===== config.mk =====
export PLATFORM = ihp-sg13g2
export DESIGN_NAME = cw_run_decoder
export DESIGN_NICKNAME = d
export VERILOG_FILES = /design/src/rtl/cw_pkg.sv /design/src/rtl/golomb_suffix_shift.sv /design/src/rtl/cw_run_decoder.sv
export SDC_FILE = /design/constraint.sdc
export NUM_CORES = 1
export LEC_CHECK = 0
export BUFFER_PORTS_ARGS = -buffer_cell sg13g2_buf_2
export CAP_MARGIN = 20
export CORE_ASPECT_RATIO = 1.5
export CORE_MARGIN = 20
export CORE_UTILIZATION = 45
export CTS_CLUSTER_SIZE = 7
export DETAILED_ROUTE_END_ITERATION = 8
export GPL_ROUTABILITY_DRIVEN = 0
export GPL_TIMING_DRIVEN = 1
export PLACE_DENSITY = 0.64
export REMOVE_ABC_BUFFERS = 1
export SLEW_MARGIN = 20
export SYNTH_ARGS = -nofsm -noshare
export SYNTH_HDL_FRONTEND = slang
export SYNTH_SLANG_ARGS = --single-unit

===== constraint.sdc =====
create_clock -name clk -period 6.55 [get_ports clk]
set_clock_uncertainty 0.1 [all_clocks]
set_input_delay 0 -clock clk [delete_from_list [all_inputs] [get_ports clk]]
set_output_delay 0 -clock clk [all_outputs]
set_load 0.02 [all_outputs]

===== src/rtl/cw_pkg.sv =====
// Shared widths, state encoding and default best_d latency for the
// constant-weight run decoder.
package cw_pkg;

  localparam int N_W = 12;
  localparam int T_W = 5;
  localparam int D_W = 11;
  localparam int U_W = 4;

  localparam int BEST_D_LAT_DEF = 3;

  typedef enum logic [2:0] {
    ST_IDLE,
    ST_WAIT_D,
    ST_PREFIX,
    ST_SUFFIX,
    ST_EMIT,
    ST_DONE
  } cw_state_t;

  // Remaining slack for one run; 13 bits so it never wraps.
  function automatic logic [N_W:0] run_room(input logic [N_W-1:0] n,
                                            input logic [T_W-1:0] t);
    return {1'b0, n} - {{(N_W+1-T_W){1'b0}}, t};
  endfunction

endpackage


===== src/rtl/golomb_suffix_shift.sv =====
// MSB-first remainder shifter for the Golomb suffix, with a down-counter
// that flags the final remainder bit.
module golomb_suffix_shift
  import cw_pkg::*;
#(
  parameter int R_W = N_W
) (
  input  logic           clk,
  input  logic           rst_n,
  input  logic           load,
  input  logic [U_W-1:0] u,
  input  logic           shift,
  input  logic           bit_in,
  output logic [R_W-1:0] r_next,
  output logic           last
);

  logic [R_W-2:0] r;
  logic [U_W-1:0] cnt;

  assign r_next = {r, bit_in};
  assign last   = (cnt == U_W'(1));

  always_ff @(posedge clk or negedge rst_n) begin
    if (!rst_n) begin
      r   <= '0;
      cnt <= '0;
    end else if (load) begin
      r   <= '0;
      cnt <= u;
    end else if (shift) begin
      r   <= r_next[R_W-2:0];
      cnt <= cnt - U_W'(1);
    end
  end

endmodule


===== src/rtl/cw_run_decoder.sv =====
// Serial Golomb decoder producing the successive run lengths of a
// constant-weight word, with best_d driven from n_out/t_out.
//
// state  | meaning
// IDLE   | waiting for start
// WAIT_D | best_d settling on the current (n, t)
// PREFIX | consuming unary ones, acc += d per one
// SUFFIX | shifting in the u-bit remainder
// EMIT   | delta presented, waiting for delta_ready
// DONE   | one-cycle done pulse, then back to IDLE
module cw_run_decoder
  import cw_pkg::*;
#(
  parameter int BEST_D_LAT = BEST_D_LAT_DEF
) (
  input  logic           clk,
  input  logic           rst_n,
  input  logic           start,
  input  logic [N_W-1:0] n_in,
  input  logic [T_W-1:0] t_in,
  output logic [N_W-1:0] n_out,
  output logic [T_W-1:0] t_out,
  input  logic [D_W-1:0] d,
  input  logic [U_W-1:0] u,
  input  logic           bit_in,
  input  logic           bit_valid,
  output logic           bit_ready,
  output logic [N_W-1:0] delta,
  output logic           delta_valid,
  input  logic           delta_ready,
  output logic           busy,
  output logic           done,
  output logic           err
);

  localparam int WC_W = 8;

  cw_state_t      state;
  logic [WC_W-1:0] wait_cnt;
  logic [N_W-1:0] acc;
  logic [D_W-1:0] d_r;
  logic [U_W-1:0] u_r;

  logic           consume;
  logic [N_W:0]   room;
  logic [N_W:0]   acc_nxt;
  logic [N_W:0]   delta_sum;
  logic [N_W-1:0] r_next;
  logic           sfx_last;

  assign bit_ready = (state == ST_PREFIX) || (state == ST_SUFFIX);
  assign busy      = (state != ST_IDLE);
  assign consume   = bit_valid && bit_ready;
  assign room      = run_room(n_out, t_out);
  assign acc_nxt   = {1'b0, acc} + {2'b0, d_r};
  assign delta_sum = {1'b0, acc} + {1'b0, r_next};

  golomb_suffix_shift #(.R_W(N_W)) u_suffix (
    .clk    (clk),
    .rst_n  (rst_n),
    .load   ((state == ST_PREFIX) && consume && !bit_in),
    .u      (u_r),
    .shift  ((state == ST_SUFFIX) && consume),
    .bit_in (bit_in),
    .r_next (r_next),
    .last   (sfx_last)
  );

  always_ff @(posedge clk or negedge rst_n) begin
    if (!rst_n) begin
      state       <= ST_IDLE;
      wait_cnt    <= '0;
      acc         <= '0;
      d_r         <= '0;
      u_r         <= '0;
      n_out       <= '0;
      t_out       <= '0;
      delta       <= '0;
      delta_valid <= 1'b0;
      done        <= 1'b0;
      err         <= 1'b0;
    end else begin
      done <= 1'b0;
      case (state)
        ST_IDLE: begin
          if (start) begin
            n_out    <= n_in;
            t_out    <= t_in;
            err      <= 1'b0;
            wait_cnt <= WC_W'(BEST_D_LAT - 1);
            state    <= ST_WAIT_D;
          end
        end
        ST_WAIT_D: begin
          if (wait_cnt == '0) begin
            acc   <= '0;
            d_r   <= d;
            u_r   <= u;
            state <= ST_PREFIX;
          end else begin
            wait_cnt <= wait_cnt - WC_W'(1);
          end
        end
        ST_PREFIX: begin
          if (consume) begin
            if (!bit_in) begin
              state <= ST_SUFFIX;
            end else if (acc_nxt <= room) begin
              acc <= acc_nxt[N_W-1:0];
            end else begin
              err   <= 1'b1;
              done  <= 1'b1;
              state <= ST_DONE;
            end
          end
        end
        ST_SUFFIX: begin
          if (consume && sfx_last) begin
            if (delta_sum > room) begin
              err   <= 1'b1;
              done  <= 1'b1;
              state <= ST_DONE;
            end else begin
              delta       <= delta_sum[N_W-1:0];
              delta_valid <= 1'b1;
              state       <= ST_EMIT;
            end
          end
        end
        ST_EMIT: begin
          if (delta_ready) begin
            n_out       <= n_out - delta - N_W'(1);
            t_out       <= t_out - T_W'(1);
            delta_valid <= 1'b0;
            if (t_out == T_W'(1)) begin
              done  <= 1'b1;
              state <= ST_DONE;
            end else begin
              wait_cnt <= WC_W'(BEST_D_LAT - 1);
              state    <= ST_WAIT_D;
            end
          end
        end
        ST_DONE: state <= ST_IDLE;
        default: state <= ST_IDLE;
      endcase
    end
  end

endmodule


==> summary.md <==
| Metric | Value |
|---|---|
| P per Cell Area | `~230 nW/um^2` |
| Worst R2R Path Depth | `16` |
| Vias | `roughly 7,400` |
| Critical Path AT | `3370 ps` |
| MaxCap Viol Count | `0` |
| Post-place instance area | `approximately 13,000 um^2` |
| Crit Path Category | `flop to flop` |
| IO buf count | `71` |
| Num CTS Buffers | `17` |
| Final count of pins violating max slew | `0` |
| CP Capture Point | `err` |
| Die Ht | `252 um` |
| Core Area | `between 20,000 and 30,000 um^2` |
| Post-layout util | `50.5%` |
| Post-synthesis cell count | `approximately 1,000` |
| Worst IR Drop VDD | `~0.0036 V` |
| Setup crit start | `acc[1]` |
| Ant diodes | `0` |
| Pin count of the biggest net entering global routing | `17` |
| TritonRoute pass-1 iters | `5` |
| Initial Util | `a little under half` |
| Minimum clock period | `roughly 3300 ps` |
| Area added between synthesis and finish | `9.45%` |
| Well Taps | `0` |
| RR Endpoint | `err` |
| RSZ-0062 raised after global routing | `false` |
| Max-fanout violation count | `1` |
| Status | `complete, but fails checks` |
| Longest Clk Path Bufs | `2` |
| Peak per-stage delay on the critical path | `320 ps` |
| Yosys cell types | `40` |
| Post-cts resize count | `0` |
| Die width | `around 180 um` |
| Setup TNS Final | `0 ps` |
| Flops & latches, synth | `85` |
| Final setup violation count | `0` |
| Cell Rows | `55` |
| DIE AREA | `between 40,000 and 50,000 um^2` |
| Iter 0 DRT Violations | `a little under 500` |
| Routed WL | `between 20 and 30 mm` |
| Remaining Overflow, GRT | `0` |
| Drt via density | `roughly 6.7` |
| H-tree levels | `4` |
| Nets | `1,133` |
| Mean Syn Cell Area | `approximately 14 um^2` |
| Total GRT Usage | `under 10%` |
| First-pass GRT wire length | `around 46 mm` |
| Fin. Hold Viols | `0` |
| Slowest CP cell | `a221oi_1` |
| Clock root cell | `buf_8` |
| Post-synthesis sequential area ratio | `30.8%` |
| Post-DP HPWL | `22.9 mm` |
| Critical R2R Launch | `acc[1]` |
| Clock sink count | `between 80 and 90` |
| Cts-stage hold buffer count | `35` |
| Ys Warns | `1` |
| R2R Setup Slk | `about 3200 ps` |
| Final period utilization | `between 50% and 60%` |
| Slew @ Worst Pin | `between 400 and 500 ps` |
| Routed len/inst | `between 20 and 30 um` |
| Setup Buffers After CTS | `0` |
| Share of cells above drive strength 1 | `between 10% and 20%` |
| Slew margin rel. | `81.5%` |
| Pleak | `between 900 and 1000 nW` |
| Worst-path clk slew | `approximately 30 ps` |
| Crit path required time | `roughly 6600 ps` |
| TritonCTS clock tree | `done` |
| Worst-Skew Late Latency | `about 300 ps` |
| Crit-path cells | `buf_1 -> a22oi_1 -> nor3_2 -> a21oi_2 -> a221oi_1 -> a21o_1 -> a21oi_2 -> o21ai_1 -> xor2_1 -> nand3_1 -> a21oi_2 -> buf_1 -> buf_1 -> nor3_1 -> a221oi_1 -> o21ai_1` |
| Synthesized area | `13,500 um^2` |
| Post-route ant nets | `0` |
| Nature of the critical path endpoint | `flop` |
| Number of global-route vias before repair | `around 6,900` |
| Initial antenna violation count | `0` |
| Post-route cell area | `14,800 um^2` |
| IO Pins | `72` |
| Peak Freq | `approximately 300 MHz` |
| DRC viols | `0` |
| Startpoint Class | `flop` |
| FILL cells | `roughly 1,800` |
| Worst-path maximum fanout | `8` |
| HP Class | `primary input to flop` |
| Failing checks | `max-fanout violations` |
## cell type report
type                    count  area (um^2)  share of cell area [%]
flip-flops and latches     85         4160                    28.1
clock inverters            11         59.9                   0.404
multi-input cells         755         7790                    52.6
clock buffers              17          749                    5.06
repair buffers            175         1720                    11.6
inverters                  61          336                    2.27
## metal layers
| layer | global-route usage [%] | up-vias | wire length, um |
|---|---|---|---|
| Metal2 | 23.2 | 3358 | 15500 |
| Metal1 | - | 3760 | - |
| Metal4 | 0.154 | 0 | 1770 |
| Metal5 | 0 | - | 0 |
| Metal3 | 11.9 | 249 | 11600 |
## critical path, delay by kind of cell, from the launching register on
kind | cells | cell delay, ps
flip-flops | 1 | 210
XOR/XNOR | 1 | 260
AND/OR/NAND/NOR | 3 | 440
AO/OA/AOI/OAI | 9 | 1630
buffers and inverters | 3 | 550
## worst min-delay path by stage
stage	start	end	slack (ps)	depth (start not counted)
floorplan	delta_ready	delta_valid	-20	1
global placement	d[3]	d_r[3]	60	3
detailed placement	d[3]	d_r[3]	60	3
CTS	start	t_out[4]	30	6
global route	bit_in	state[2]	60	5
finish	start	t_out[4]	60	6
## cells in the mapped netlist
| cell type | instances | area, um^2 |
|---|---|---|
| a21o_1 | 21 | 267 |
| a21oi_1 | 53 | 481 |
| a21oi_2 | 7 | 102 |
| a221oi_1 | 28 | 406 |
| a22oi_1 | 54 | 586 |
| and2_1 | 31 | 281 |
| and3_1 | 14 | 178 |
| and4_1 | 6 | 87.1 |
| buf_1 | 34 | 247 |
| buf_16 | 4 | 181 |
| buf_2 | 21 | 191 |
| buf_4 | 27 | 392 |
| buf_8 | 10 | 236 |
| dfrbpq_1 | 85 | 4160 |
| inv_1 | 59 | 321 |
| inv_2 | 2 | 14.5 |
| mux2_1 | 21 | 381 |
| nand2_1 | 74 | 537 |
| nand2_2 | 1 | 10.9 |
| nand2b_1 | 17 | 154 |
| nand3_1 | 38 | 345 |
| nand3b_1 | 7 | 88.9 |
| nand4_1 | 21 | 229 |
| nor2_1 | 82 | 595 |
| nor2_2 | 1 | 10.9 |
| nor2b_1 | 22 | 200 |
| nor2b_2 | 1 | 12.7 |
| nor3_1 | 48 | 435 |
| nor3_2 | 3 | 49.0 |
| nor4_1 | 18 | 196 |
| nor4_2 | 5 | 109 |
| o21ai_1 | 94 | 853 |
| or2_1 | 12 | 109 |
| or2_2 | 1 | 10.9 |
| or3_1 | 7 | 88.9 |
| or3_2 | 1 | 14.5 |
| or4_1 | 4 | 58.1 |
| or4_2 | 1 | 16.3 |
| xnor2_1 | 44 | 639 |
| xor2_1 | 18 | 261 |
## logic make-up (layout without fill, tap and decap cells)
family / Yosys count / count (layout) / share of synthesized area, %
DFF: 85 / 85 / 30.8
muxes: 21 / 21 / 2.81
xor gates and xnor gates: 62 / 62 / 6.65
AOI/OAI and AO/OA: 257 / 257 / 19.9
and+or+nand+nor: 415 / 415 / 28.2
buffers and inverters: 157 / 264 / 11.7
## metrics by stage
| step | total power, mW | std cells | setup slack (ps) | hold WS, ps |
|---|---|---|---|---|
| 4_1_cts | 3.39 | 1104 | 3280 | 27.6 |
| 6_report | 3.38 | 1104 | 3250 | 56.0 |
| 5_1_grt | 3.64 | 1104 | 2960 | 64.6 |
| 2_1_floorplan | 2.31 | 901 | 3860 | -19.2 |
| 3_5_place_dp | 2.81 | 1041 | 3280 | 64.3 |
| 3_3_place_gp | 2.79 | 1041 | 3380 | 61.3 |
## state kept, by name, summed over array words and instances (netlist names), 5 cells and up
signal	count
acc	12
delta	12
n_out	12
d_r	11
u_suffix.r	11
wait_cnt	8
t_out	5
## where the power goes
| group | internal, mW | switching [mW] |
|---|---|---|
| Combinational | 0.657 | 1.05 |
| Clock | 0.370 | 0.183 |
| Sequential | 0.968 | 0.151 |
## cells in the final DEF (no fill, tap or decap), types with 2 or more instances in the layout
cell / count
o21ai_1: 94
dfrbpq_1: 85
nor2_1: 82
nand2_1: 74
buf_2: 71
inv_1: 70
buf_1: 69
a22oi_1: 54
a21oi_1: 53
nor3_1: 48
xnor2_1: 44
nand3_1: 38
dlygate4sd3_1: 35
and2_1: 31
a221oi_1: 28
nor2b_1: 22
nand4_1: 21
a21o_1: 21
mux2_1: 21
xor2_1: 18
nor4_1: 18
nand2b_1: 17
buf_16: 16
and3_1: 14
or2_1: 12
nand3b_1: 7
or3_1: 7
a21oi_2: 7
and4_1: 6
nor4_2: 5
or4_1: 4
nor3_2: 3
inv_2: 2
Power figures use the tool's default switching activity.
